$ cat config.mk
export PLATFORM = ihp-sg13g2
export DESIGN_NAME = msf_time_encoder
export DESIGN_NICKNAME = d
export VERILOG_FILES = /design/src/rtl/msf_time_encoder.sv
export SDC_FILE = /design/constraint.sdc
export NUM_CORES = 1
export LEC_CHECK = 0
export BUFFER_PORTS_ARGS = -buffer_cell sg13g2_buf_4
export CAP_MARGIN = 10
export CORE_ASPECT_RATIO = 0.6
export CORE_MARGIN = 20
export CORE_UTILIZATION = 59
export DETAILED_ROUTE_END_ITERATION = 6
export PLACE_DENSITY = 0.82
export SETUP_SLACK_MARGIN = 0.3
export SKIP_LAST_GASP = 1
export SLEW_MARGIN = 30
export SYNTH_ARGS = -nofsm -noshare
export SYNTH_HDL_FRONTEND = slang
export SYNTH_SLANG_ARGS = --single-unit
$ cat constraint.sdc
create_clock -name clk_i -period 1.97 [get_ports clk_i]
set_input_delay 0.394 -clock clk_i [delete_from_list [all_inputs] [get_ports clk_i]]
set_output_delay 0.394 -clock clk_i [all_outputs]
set_load 0.01 [all_outputs]
$ cat src/rtl/msf_time_encoder.sv
// msf_time_encoder
//
// Generates a 60-second MSF time-code frame from BCD time/date fields. The
// carrier keying pattern is stepped by an external 100 ms tick (ten slots per
// second). Once per second, at slot 5, the {B, A} bit pair for that second is
// reported in the format time_date_decoder consumes, so both blocks can be
// looped back for self-test.
//
// Ports
//   clk_i, rst_ni            system clock, asynchronous active-low reset
//   enable_i                 run when high; idle (carrier on, counters 0) when low
//   tick_i                   one-clock pulse every 100 ms, advances the slot
//   year_h_i .. minute_l_i   time/date fields for the minute starting at the
//                            next second 00 (latched on the tick entering it)
//   bst_i                    summer-time flag, sent as B58
//   carrier_o                1 = carrier on, 0 = carrier off (registered)
//   sec_o                    current second in the frame, 0-59
//   bits_valid_o             one-clock pulse per transmitted second
//   bits_is_second_00_o      qualifies bits_valid_o: second is 00
//   bits_data_o              {B, A} for the second just reported
//
// state | meaning
// IDLE  | carrier on, second/slot held at 0, waiting for an enabled tick
// RUN   | frame generation, advancing one slot per tick
module msf_time_encoder (
    input  logic       clk_i,
    input  logic       rst_ni,
    input  logic       enable_i,
    input  logic       tick_i,
    input  logic [3:0] year_h_i,
    input  logic [3:0] year_l_i,
    input  logic       month_h_i,
    input  logic [3:0] month_l_i,
    input  logic [1:0] day_h_i,
    input  logic [3:0] day_l_i,
    input  logic [2:0] dow_i,
    input  logic [1:0] hour_h_i,
    input  logic [3:0] hour_l_i,
    input  logic [2:0] minute_h_i,
    input  logic [3:0] minute_l_i,
    input  logic       bst_i,
    output logic       carrier_o,
    output logic [5:0] sec_o,
    output logic       bits_valid_o,
    output logic       bits_is_second_00_o,
    output logic [1:0] bits_data_o
);

    typedef enum logic {IDLE, RUN} state_t;

    state_t      state;
    logic [3:0]  slot;
    logic [5:0]  sec;
    // Frame register: A17..A51 packed MSB first, so A17 sits at bit 34.
    logic [34:0] frame;
    logic        frame_bst;

    logic [34:0] fields;
    logic [3:0]  slot_nxt;
    logic [5:0]  sec_nxt;
    logic        enter_frame;
    logic        a_nxt;
    logic        b_nxt;
    logic        key;

    assign fields = {year_h_i, year_l_i, month_h_i, month_l_i, day_h_i, day_l_i,
                     dow_i, hour_h_i, hour_l_i, minute_h_i, minute_l_i};

    function automatic logic a_of(input logic [5:0] s, input logic [34:0] f);
        logic [5:0] d;
        logic [7:0] tail;
        tail = 8'b0111_1110;   // A52..A59, A52 in the MSB
        d    = 6'd0;
        a_of = 1'b0;
        if (s >= 6'd17 && s <= 6'd51) begin
            d    = 6'd51 - s;
            a_of = f[d];
        end else if (s >= 6'd52 && s <= 6'd59) begin
            d    = 6'd59 - s;
            a_of = tail[d[2:0]];
        end
    endfunction

    // Odd parity: B is set when the covered A bits hold an even number of ones.
    function automatic logic b_of(input logic [5:0] s, input logic [34:0] f,
                                  input logic bst);
        case (s)
            6'd54:   b_of = ~^f[34:27];
            6'd55:   b_of = ~^f[26:16];
            6'd56:   b_of = ~^f[15:13];
            6'd57:   b_of = ~^f[12:0];
            6'd58:   b_of = bst;
            default: b_of = 1'b0;
        endcase
    endfunction

    always_comb begin
        slot_nxt    = 4'd0;
        sec_nxt     = 6'd0;
        enter_frame = 1'b1;
        if (state == RUN) begin
            if (slot == 4'd9) begin
                slot_nxt    = 4'd0;
                sec_nxt     = (sec == 6'd59) ? 6'd0 : sec + 6'd1;
                enter_frame = (sec == 6'd59);
            end else begin
                slot_nxt    = slot + 4'd1;
                sec_nxt     = sec;
                enter_frame = 1'b0;
            end
        end
        // Second 00 keying ignores A/B, so using the outgoing frame here is safe
        // even on the tick that latches the next one.
        a_nxt = a_of(sec_nxt, frame);
        b_nxt = b_of(sec_nxt, frame, frame_bst);
        if (sec_nxt == 6'd0) begin
            key = (slot_nxt >= 4'd5);
        end else begin
            key = !((slot_nxt == 4'd0) ||
                    (slot_nxt == 4'd1 && a_nxt) ||
                    (slot_nxt == 4'd2 && b_nxt));
        end
    end

    always_ff @(posedge clk_i or negedge rst_ni) begin
        if (!rst_ni) begin
            state               <= IDLE;
            slot                <= 4'd0;
            sec                 <= 6'd0;
            frame               <= 35'd0;
            frame_bst           <= 1'b0;
            carrier_o           <= 1'b1;
            bits_valid_o        <= 1'b0;
            bits_is_second_00_o <= 1'b0;
            bits_data_o         <= 2'b00;
        end else if (!enable_i) begin
            state        <= IDLE;
            slot         <= 4'd0;
            sec          <= 6'd0;
            carrier_o    <= 1'b1;
            bits_valid_o <= 1'b0;
        end else begin
            bits_valid_o <= 1'b0;
            if (tick_i) begin
                state     <= RUN;
                slot      <= slot_nxt;
                sec       <= sec_nxt;
                carrier_o <= key;
                if (enter_frame) begin
                    frame     <= fields;
                    frame_bst <= bst_i;
                end
                if (slot_nxt == 4'd5) begin
                    bits_valid_o        <= 1'b1;
                    bits_is_second_00_o <= (sec_nxt == 6'd0);
                    bits_data_o         <= (sec_nxt == 6'd0) ? 2'b00 : {b_nxt, a_nxt};
                end
            end
        end
    end

    assign sec_o = sec;

endmodule

* Yosys cells after proc, flatten, opt, wreduce, memory -nomap -nowiden
Memory sizes are Yosys's and may differ from the RTL's.
Cells that the tools add are included.
** Storage, ports and cells
- Input bits :: 40
- Memory bits (read-only) :: 8
- Memories :: 1
- Bits in registers :: 52
- Output and inout port bits :: 11
- Word-level logic and storage cells :: 73
** Operators by class
- Muxes and demuxes :: 26
- Reduce and logical (&&, ||, !) cells :: 15
- Equal/unequal tests :: 11
- $add $sub $neg :: 4
- $lt $le $gt $ge :: 7
** Memories
- (name not given) :: depth 8, bits a word 1, read ports 1, clocked after memory_dff 0, wr ports 0, line 80 : a_of = tail[d[2:0]];
** Operator list (number)
- 6-bit equality test (second input constant) :: 6
- 6-bit 2-to-1 mux :: 5
- 4-bit 2-to-1 mux :: 4
- 1-bit 2-to-1 mux :: 14
- 13-bit XNOR reduction :: 1
- 6-bit less-or-equal comparator (second input constant) :: 2
- 11-bit XNOR reduction :: 1
- 8-bit XNOR reduction :: 1
- 6-bit by 7-bit < comparator with 1-bit output (second input constant) :: 1
- 6-bit by 1-bit adder with 6-bit output (second input constant) :: 1
- 1-bit binary-select mux with 6-bit select :: 1
- 6-bit by 5-bit >= comparator with 1-bit output (second input constant) :: 1
- 6-bit >= comparator (second input constant) :: 1
- 6-bit logical NOT :: 1
- 3-bit AND reduction :: 2
- 6-bit subtractor (first input constant) :: 1
- 1-bit case mux with 5 select lines :: 1
- 4-bit by 1-bit adder with 4-bit output (second input constant) :: 1
- 4-bit by 1-bit equality test with 1-bit output (second input constant) :: 1
- 4-bit by 2-bit equality test with 1-bit output (second input constant) :: 1
- 4-bit by 3-bit equality test with 1-bit output (second input constant) :: 1
- 4-bit equality test (second input constant) :: 1
- 4-bit by 3-bit >= comparator with 1-bit output (second input constant) :: 1
- 1-bit logical AND :: 4
- other kinds (8) :: 9

* Logic depth before layout (Yosys ltp)
Gate-level depths: netlist (run 1).
- Word-level depth :: 16
- Gate-level depth with buffers :: 11
- Gate-level depth less buffers :: 8

* Worst setup path after synthesis (run 1)
OpenSTA, ideal clock, no wires.
- Path kind :: flip-flop to flip-flop
- From :: register slot[2]
- To :: register carrier_o
- Library setup time :: 124 ps
- Required time :: 1846 ps
- Cell stages (with the launch flop) :: 12
- Arrival :: 1306 ps
- Period minus slack after synthesis :: 1430 ps
- Path slack :: 540 ps
- Buffers on the path :: 3
- Cells stage by stage :: dfrbpq_1 > buf_16 > or2_1 > buf_4 > o21ai_1 > nand3_1 > buf_2 > a221oi_1 > a221oi_1 > or4_1 > nand4_1 > a21oi_1
** Between the ends
- Longest elaborated chain between the ends :: 15
- Elaborated cells on any way between the ends :: 39
- Classes of those cells :: add/sub (3); order compare (5); eq/ne (8); mux (13); reduce/logical (9); memory (1)
** RTL lines
- start: declaration :: line 52 : logic [3:0] slot;
- start signal: assignment :: line 146 : slot <= slot_nxt;
- branches (longest 12 deep; another with 6-bit subtractor)
- 1-bit 2-to-1 mux * :: line 116 : if (sec_nxt == 6'd0) begin
- 1-bit 2-to-1 mux * :: line 144 : if (tick_i) begin
- 1-bit 2-to-1 mux * :: line 136 : end else if (!enable_i) begin
- end signal: assignment :: line 148 : carrier_o <= key;
- end: declaration :: line 42 : output logic carrier_o,
Every way passes the cells marked *. The select of a mux whose other input is x is not followed.
A chain may end at the register's enable or synchronous reset.

* Final worst setup path (run 1)
- From :: register sec[2] (netlist: sec_o[2])
- To :: register bits_data_o[0]
** Between the ends
- Longest elaborated chain between the ends :: 10
- Elaborated cells on any way between the ends :: 21
- Classes of those cells :: add/sub (3); order compare (4); eq/ne (1); mux (9); reduce/logical (3); memory (1)
** RTL lines
- start: declaration :: line 53 : logic [5:0] sec;
- start signal: assignment :: line 147 : sec <= sec_nxt;
- 6-bit by 1-bit adder with 6-bit output or 6-bit equality test (tied branches) :: line 104 : sec_nxt = (sec == 6'd59) ? 6'd0 : sec + 6'd1;
- 6-bit 2-to-1 mux :: line 104
- 6-bit 2-to-1 mux * :: line 102 : if (slot == 4'd9) begin
- 6-bit 2-to-1 mux * :: line 101 : if (state == RUN) begin
- branches (longest 5 deep; another with 6-bit subtractor)
- 2-bit 2-to-1 mux * :: line 156 : bits_data_o <= (sec_nxt == 6'd0) ? 2'b00 : {b_nxt, a_nxt};
- end signal: assignment :: line 156
- end: declaration :: line 46 : output logic [1:0] bits_data_o
Marks and branches as above.

==> results of run 1 <==
Yosys cell counts:
cell type and count:
nand3b_1 1, or3_1 1, or2_1 5, a21o_1 8
and4_1 2, xnor2_1 26, dfrbpq_1 52, buf_2 10
and3_1 7, inv_2 1, and2_1 12, buf_16 2
mux2_1 48, a221oi_1 12, nor4_1 2, nor2_2 1
nor3_1 9, nand3_1 11, nand2_2 1, nand2_1 44
and2_2 2, o21ai_1 27, nand2b_1 5, a22oi_1 10
buf_1 5, nor2b_1 13, a21oi_1 17, nor4_2 2
or4_1 2, buf_4 5, nand4_1 9, buf_8 7
xor2_1 5, inv_1 12, nor2_1 16
power by group through the flow:
stage                     Clock, mW  Sequential (mW)  Combinational [mW]
after floorplan                   0             1.67               0.381
after global placement            0             1.70               0.482
after detailed placement          0             1.70               0.499
after CTS                     0.420             1.69               0.502
after global routing          0.464             1.70               0.554
final                         0.416             1.69               0.512
path summary, 6_finish.rpt:
path | startpoint | endpoint | slack [ns] | depth (start not counted)
worst max-delay path | sec_o[2] | bits_data_o[0] | 0.33 | 10
worst min-delay path | bits_data_o[1] | bits_data_o[1] | 0.32 | 2
worst max register to register | sec_o[2] | bits_data_o[0] | 0.33 | 10
worst min register to register | bits_data_o[1] | bits_data_o[1] | 0.32 | 2
max in group asynchronous | rst_ni | frame[32] | 1.09 | 3
min in group asynchronous | rst_ni | slot[1] | 0.37 | 1
logic make-up (layout without fill, tap and decap cells):
logic type | Yosys count | in the layout
multiplexers | 48 | 48
AO/OA/AOI/OAI | 74 | 74
buffers and inverters | 42 | 133
AND/OR/NAND/NOR | 145 | 145
XOR/XNOR | 31 | 31
flip-flops | 52 | 52
through the flow:
step / instances / power [mW] / setup WS [ns] / util / instance area (um2)
final: 483 / 2.617 / 0.3333 / 0.7254 / 7397
after global routing: 483 / 2.719 / 0.2761 / 0.7254 / 7397
after CTS: 474 / 2.609 / 0.3058 / 0.7133 / 7274
after detailed placement: 453 / 2.203 / 0.1931 / 0.6923 / 7060
after global placement: 453 / 2.184 / 0.3116 / 0.6923 / 7060
after floorplan: 392 / 2.048 / 0.5398 / - / 6494
per-layer routing:
layer | routed length, um | GRT usage | vias up
Metal3 | 6870 | 0.1609 | 166
Metal1 | - | - | 1593
Metal2 | 6120 | 0.2002 | 1465
Metal5 | 208 | 0.001644 | -
Metal4 | 670 | 0 | 22
registers in the layout, indices dropped and copies added (netlist names):
signal               cells
bits_valid_o             1
frame_bst                1
sec_o                    6
bits_data_o              2
carrier_o                1
bits_is_second_00_o      1
state                    1
slot                     4
frame                   35
repair_timing:
item / 4_1_cts / 5_1_grt
gates resized for setup: 2 / 18
pin swaps: 2 / 7
setup endpoints to repair: 3 / 3
setup buffers: 8 / 9
cloned: 0 / 0
hold buffers: 0 / 0
worst max-delay path: cells and delay by family, from the launching register on:
kind                   cells  cell delay [ns]
AO/OA/AOI/OAI              2             0.21
flip-flops                 1             0.27
buffers and inverters      2             0.31
AND/OR/NAND/NOR            5             0.56
multiplexers               1             0.19
final cells by class:
class	instances	area, um2
Clock buffer	9	130.6
Clock inverter	4	21.77
Multi-Input combinational cell	298	3444
Fill cell	453	2800
Timing Repair Buffer	107	1167
Inverter	13	76.20
Sequential cell	52	2558
==> flow_summary.json, run 1 <==
{
  "diodes": 0,
  "vias_per_cell": 6.720,
  "netlist_instances": 392,
  "hold_path_class": "reg -> reg",
  "final_common_cell": "buf_4",
  "coreArea_um2": 10200,
  "initial_core_util": 0.6368,
  "cts_buffer_depth": 2,
  "pwr-share-seq": 0.645,
  "boundaryPins": 51,
  "hold_viol": 0,
  "yosys_warnings": 1,
  "drtIter0Drc": 209,
  "finalHoldWorstSlack_ns": 0.3211,
  "critPathKind": "reg -> reg",
  "crit_path_start_kind": "register",
  "crit_required_ns": 2.09,
  "internal-power_mw": 2.057,
  "ys_ff_latch": 52,
  "clkLatencyLatePin_ns": 0.24,
  "synth_nets": 432,
  "synthDistinctLibCells": 35,
  "cts_tree": "built",
  "root_buffer": "buf_4",
  "mostFrequentLayoutCells": "61 x buf_4, 48 x mux2_1, 48 x buf_1",
  "drt-pass1-iter-count": 5,
  "synth_comb_area_leader": "simple AND/OR/NAND/NOR gates",
  "ant_nets": 0,
  "die_h_um": 121.3,
  "grt_usage": 0.08954,
  "avgRoutedWirePerCell_um": 28.71,
  "crit_path_max_fanout": 7,
  "netSwitchingFraction": 0.2136,
  "period_needed_ns": 1.637,
  "drc": 0,
  "synthMuxAreaShare": 0.1341,
  "syn_to_final_growth_pct": 13.91,
  "critPathSlowestCell": "dfrbpq_1",
  "fmax_ghz": 0.6110,
  "outcome": "finished, final reports clean",
  "critPathArrivalTime_ns": 1.76,
  "power_frac_comb": 0.195,
  "cts_sinks": 52,
  "grt_pass1_vias": 3289,
  "p_clk_frac": 0.159,
  "max_slew_margin": 0.8705,
  "drt_wl_total_um": 13870,
  "grt_max_degree": 9,
  "fin_nets": 521,
  "synth_area_leader_cell": "dfrbpq_1",
  "synth_xor_area_frac": 0.06930,
  "switchingPower_uw": 558.9,
  "port_buffers": 50,
  "timing.setup.tns_ns": 0,
  "critPathCaptureType": "register",
  "cpPeakStageDelay_ns": 0.27,
  "synth-simple-area-share": 0.2023,
  "netlist_top_cells_area": "dfrbpq_1 39%, mux2_1 13%, xnor2_1 5.8%",
  "cts_max_level": 3,
  "layout-drive-gt1-share": 0.1822,
  "drv_slew": 0,
  "drv_fanout": 0,
  "peakVddDrop_mv": 3.984,
  "cap_violations": 0,
  "fin_worst_skew_ns": 0.008270,
  "period_share": 0.8308,
  "rows": 20,
  "seq_area_frac_synth": 0.3923,
  "gp_congestion": 0.5598,
  "vias": 3246,
  "gr-total-overflow": 0,
  "synth_top_area_frac": 0.3923,
  "place_hpwl_um": 11100,
  "cts.clk_slew.worst_paths_ns": 0.05,
  "grt_setup_unrepaired": "yes",
  "p_per_area_nw_per_um2": 353.7,
  "cellLeakagePower_nw": 226.7,
  "taps": 0,
  "grt_pass1_wl_um": 21580,
  "cts-buffers-inserted": 9,
  "avgSynthCellArea_um2": 16.57,
  "antenna_found_initial": 0,
  "syn-cell-area_um2": 6494,
  "crit_chain": "buf_2, nand2b_1, o21ai_1, mux2_1, buf_1, nand3_1, nand3_1, nand4_1, nand4_1, a21oi_1",
  "finalSetupViolCount": 0,
  "tightestPinTransition_ns": 0.3246,
  "design.die.area_um2": 21270,
  "die_width_um": 175.4,
  "synth_compound_area_frac": 0.1207
}
No activity file was read; power rests on OpenSTA's default activity.
==> run 2: changes to the inputs <==
==> constraint.sdc (replaced) <==
create_clock -name clk_i -period 1.7 [get_ports clk_i]
set_input_delay 0.34 -clock clk_i [delete_from_list [all_inputs] [get_ports clk_i]]
set_output_delay 0.34 -clock clk_i [all_outputs]
set_load 0.01 [all_outputs]
==> flow_summary.json, run 2 (same netlist as run 1, synthesis figures left out) <==
{
  "outcome": "finished, final reports clean",
  "cts_sinks": 52,
  "critPathKind": "reg -> reg",
  "tightestPinTransition_ns": 0.2747,
  "grt_usage": 0.09678,
  "hold_viol": 0,
  "r2r_end": "carrier_o",
  "crit_path_start_kind": "register",
  "r2r_slack_ns": 0.11,
  "grt_pass1_wl_um": 23540,
  "grt_setup_unrepaired": "yes",
  "diodes": 0,
  "grt_pass1_vias": 3588,
  "timing.setup.tns_ns": 0,
  "cellLeakagePower_nw": 209.6,
  "reg2reg_depth": 12,
  "mostFrequentLayoutCells": "64 x buf_4, 59 x buf_1, 46 x mux2_1",
  "cts.clk_slew.worst_paths_ns": 0.05,
  "port_buffers": 50,
  "metal4_usage": 0.001111,
  "timing.rr.start": "slot[2]",
  "period_share": 0.9328,
  "rows": 20,
  "holdPathStages": 2,
  "cts_tree": "built",
  "cts_buffer_depth": 2,
  "critPathCaptureType": "register",
  "crit_path_max_fanout": 5,
  "placed_cells": 463,
  "drv_slew": 0,
  "drt-pass1-iter-count": 4,
  "metal2_usage": 0.2135,
  "critPathArrivalTime_ns": 1.70,
  "root_buffer": "buf_4",
  "gr-total-overflow": 0,
  "period_needed_ns": 1.586,
  "cts_max_level": 3,
  "p_per_area_nw_per_um2": 399.9,
  "setup_slack_ns": 0.1142,
  "crit_required_ns": 1.81,
  "place_ws_ns": 0.01950,
  "hold_end": "slot[3]",
  "cap_violations": 0,
  "fin_cells": 512,
  "syn_to_final_growth_pct": 19.00,
  "hold_path_class": "in -> reg",
  "route.metal3.wl_um": 7553,
  "gp_congestion": 0.5967,
  "drtIter0Drc": 288,
  "layout-drive-gt1-share": 0.2305,
  "fin_nets": 547,
  "grt_max_degree": 9,
  "finalSetupViolCount": 0,
  "utilization": 0.7578,
  "design.die.area_um2": 21270,
  "dr_wl_metal4_um": 1002,
  "power.total_mw": 3.091,
  "avgRoutedWirePerCell_um": 29.12,
  "vias_per_cell": 6.756,
  "ant_nets": 0,
  "vias": 3459,
  "drt_wl_total_um": 14910,
  "die_width_um": 175.4,
  "min_from": "enable_i",
  "place_hpwl_um": 11290,
  "drv_fanout": 0,
  "use_metal3": 0.1770,
  "drc": 0,
  "die_h_um": 121.3,
  "peakVddDrop_mv": 3.673,
  "busiest_layer": "Metal2",
  "boundaryPins": 51,
  "max_slew_margin": 0.8904,
  "coreArea_um2": 10200,
  "clkLatencyLatePin_ns": 0.23,
  "antenna_found_initial": 0,
  "metal2_length_um": 6270,
  "cts-buffers-inserted": 9,
  "regMostFlops": "frame",
  "fin_worst_skew_ns": 0.005507,
  "initial_core_util": 0.6368,
  "taps": 0,
  "fmax_ghz": 0.6306,
  "final_common_cell": "buf_4",
  "largest_reg_flops": 35
}
[run 2: how the worst max path moves through the flow]
stage	cells after the start	slack [ns]	startpoint	endpoint
2_1_floorplan	10	0.31	sec_o[0]	carrier_o
3_3_place_gp	8	0.12	state	carrier_o
3_5_place_dp	8	0.02	state	bits_data_o[0]
4_1_cts	10	0.23	sec_o[1]	carrier_o
5_1_grt	9	0.04	slot[1]	bits_data_o[0]
6_report	12	0.11	slot[2]	carrier_o
[run 2: timing repair]
action,in CTS,in global routing
hold buffers,0,0
gates resized for setup,34,9
setup buffers,25,8
pin swaps,18,9
endpoints found under the setup margin,39,37
[run 2: area by class of cell]
cell class	instances	area [um2]
clock inverters	4	21.77
inverters	13	74.39
fillers	438	2469
repair buffers	133	1433
clock buffers	12	152.4
multi-input cells	298	3482
flip-flops and latches	52	2564
[run 2: worst max-delay path: stages, from the launching register on]
cell and delay [ns]:
dfrbpq_2 0.21, or2_2 0.18, o21ai_1 0.22, buf_1 0.12, buf_1 0.07, buf_1 0.06
buf_1 0.07, nand2_1 0.05, and2_1 0.09, or3_1 0.15, a21oi_1 0.10, nor3_1 0.06
a21oi_1 0.08
[run 2: metal layers]
| metal | part of all wire | vias up |
|---|---|---|
| Metal3 | 0.51 | 210 |
| Metal5 | 0.0056 | - |
| Metal4 | 0.067 | 15 |
| Metal2 | 0.42 | 1585 |
| Metal1 | - | 1649 |
[run 2: stage by stage]
step	hold WS, ns	area [um2]
floorplan	0.2979	6499
global placement	0.2957	7154
detailed placement	0.3010	7154
CTS	0.2798	7637
global route	0.2703	7728
finish	0.2902	7728
[run 2: report_power, final]
part           switching [mW]  internal (mW)
clock                   0.284          0.223
sequential              0.119           1.84
combinational           0.272          0.353
total                   0.675           2.42
==> run 3: changes to the inputs <==
--- a/config.mk
+++ b/config.mk
@@ -11,7 +11,7 @@
 export CORE_MARGIN = 20
 export CORE_UTILIZATION = 59
 export DETAILED_ROUTE_END_ITERATION = 6
-export PLACE_DENSITY = 0.82
+export PLACE_DENSITY_LB_ADDON = 0.1
 export SETUP_SLACK_MARGIN = 0.3
 export SKIP_LAST_GASP = 1
 export SLEW_MARGIN = 30
==> constraint.sdc (replaced) <==
create_clock -name clk_i -period 1.71 [get_ports clk_i]
set_input_delay 0.342 -clock clk_i [delete_from_list [all_inputs] [get_ports clk_i]]
set_output_delay 0.342 -clock clk_i [all_outputs]
set_load 0.01 [all_outputs]
==> flow_summary.json, run 3 (same netlist as run 1, synthesis figures left out) <==
{
  "cts_sinks": 52,
  "internal-power_mw": 2.393,
  "tightestPinTransition_ns": 0.3665,
  "hold_path_class": "in -> reg",
  "period_needed_ns": 1.549,
  "vias": 3361,
  "cap_violations": 0,
  "taps": 0,
  "timing.setup.tns_ns": 0,
  "cellLeakagePower_nw": 214.4,
  "critPathSlowestCell": "and3_2",
  "grt_max_degree": 9,
  "power.total_mw": 3.045,
  "grt_usage": 0.09528,
  "metal2_length_um": 6410,
  "fin_area_um2": 7686,
  "cts-buffers-inserted": 9,
  "switchingPower_uw": 651.6,
  "fin_worst_skew_ns": 0.007793,
  "rows": 20,
  "port_buffers": 50,
  "finalSetupViolCount": 0,
  "grt_pass1_vias": 3406,
  "largest_reg_flops": 35,
  "clkLatencyLatePin_ns": 0.24,
  "dpl_cell_area_um2": 7138,
  "finalHoldWorstSlack_ns": 0.2884,
  "crit_start": "slot[2]",
  "grt_pass1_wl_um": 22980,
  "gp_congestion": 0.5385,
  "critPathCaptureType": "register",
  "initial_core_util": 0.6368,
  "crit_family": "simple AND/OR/NAND/NOR gates",
  "die_h_um": 121.3,
  "final_common_cell": "buf_4",
  "route.metal3.wl_um": 7046,
  "crit_path_max_fanout": 4,
  "antenna_found_initial": 0,
  "boundaryPins": 51,
  "place_hpwl_um": 11150,
  "avgRoutedWirePerCell_um": 28.62,
  "crit_path_start_kind": "register",
  "hold_viol": 0,
  "ant_nets": 0,
  "critPathKind": "reg -> reg",
  "regMostFlops": "frame",
  "timing.rr.start": "slot[2]",
  "drv_fanout": 0,
  "dr_wl_metal4_um": 913,
  "cts_buffer_depth": 2,
  "coreArea_um2": 10200,
  "min_from": "enable_i",
  "layout-drive-gt1-share": 0.2181,
  "grt_setup_unrepaired": "yes",
  "vias_per_cell": 6.603,
  "peakVddDrop_mv": 3.615,
  "p_per_area_nw_per_um2": 396.2,
  "cts_max_level": 3,
  "fin_nets": 544,
  "cpPeakStageDelay_ns": 0.23,
  "syn_to_final_growth_pct": 18.36,
  "drt-pass1-iter-count": 5,
  "utilization": 0.7537,
  "fmax_ghz": 0.6456,
  "p_clk_frac": 0.163,
  "power_frac_comb": 0.198,
  "max_slew_margin": 0.8538,
  "design.die.area_um2": 21270,
  "gr-total-overflow": 0,
  "crit_required_ns": 1.83,
  "pwr-share-seq": 0.638,
  "cp.buffers_inverters": 1,
  "critPathArrivalTime_ns": 1.67,
  "root_buffer": "buf_4",
  "diodes": 0,
  "drc": 0,
  "die_width_um": 175.4,
  "period_share": 0.9058,
  "mostFrequentLayoutCells": "64 x buf_4, 59 x buf_1, 46 x mux2_1",
  "cts_tree": "built",
  "drt_wl_total_um": 14570,
  "cts.clk_slew.worst_paths_ns": 0.05,
  "netSwitchingFraction": 0.2140,
  "hold_buffers": 0,
  "drv_slew": 0,
  "crit_chain": "nor2_2, and3_2, mux2_1, a221oi_1, buf_1, and3_2, nor2_2, a21oi_1, a21oi_1",
  "drtIter0Drc": 170,
  "outcome": "finished, final reports clean"
}
run 3: final timing paths:
path,to,slack [ns],cells after the start
worst min register to register,bits_data_o[1],0.32,2
worst max register to register,carrier_o,0.16,9
max in group asynchronous,frame[22],0.92,3
worst max-delay path,carrier_o,0.16,9
worst min-delay path,sec_o[2],0.29,2
min in group asynchronous,frame[3],0.32,1
run 3: layout make-up:
type / count / area [um2]
clock inverter: 4 / 21.77
clock buffer: 12 / 152.4
inverter: 13 / 74.39
timing repair buffer: 130 / 1421
fill: 443 / 2511
sequential: 52 / 2562
multi-input combinational: 298 / 3455
run 3: per-stage QoR:
step | std cells | worst slack (ns)
after floorplan | 392 | 0.3051
after global placement | 462 | 0.02160
after detailed placement | 462 | 0.03384
after CTS | 504 | 0.2141
after global routing | 509 | 0.09536
final | 509 | 0.1611
run 3: timing repair:
item                                    4_1_cts  5_1_grt
gates resized for setup                      33        6
pin swaps                                    22       11
setup buffers                                26        5
endpoints found under the setup margin       34       28
run 3: routing by layer:
layer | up-vias | share of wire | GRT usage
Metal5 | - | 0.014 | 0.002137
Metal3 | 202 | 0.48 | 0.1645
Metal1 | 1641 | - | -
Metal4 | 16 | 0.063 | 0.001555
Metal2 | 1502 | 0.44 | 0.2202
run 3: worst register-to-register path: cells and delay by family (launching register included):
| family | cells | stage delay, ns |
|---|---|---|
| simple gates | 4 | 0.56 |
| compound gates | 3 | 0.31 |
| flops | 1 | 0.21 |
| mux | 1 | 0.21 |
| buf+inv | 1 | 0.14 |
run 3: power by group through the flow:
stage               sequential, mW  combinational [mW]  clock [mW]
floorplan                     1.92               0.439           0
global placement              1.96               0.570           0
detailed placement            1.97               0.582           0
CTS                           1.94               0.596       0.514
global route                  1.96               0.661       0.558
finish                        1.94               0.604       0.498
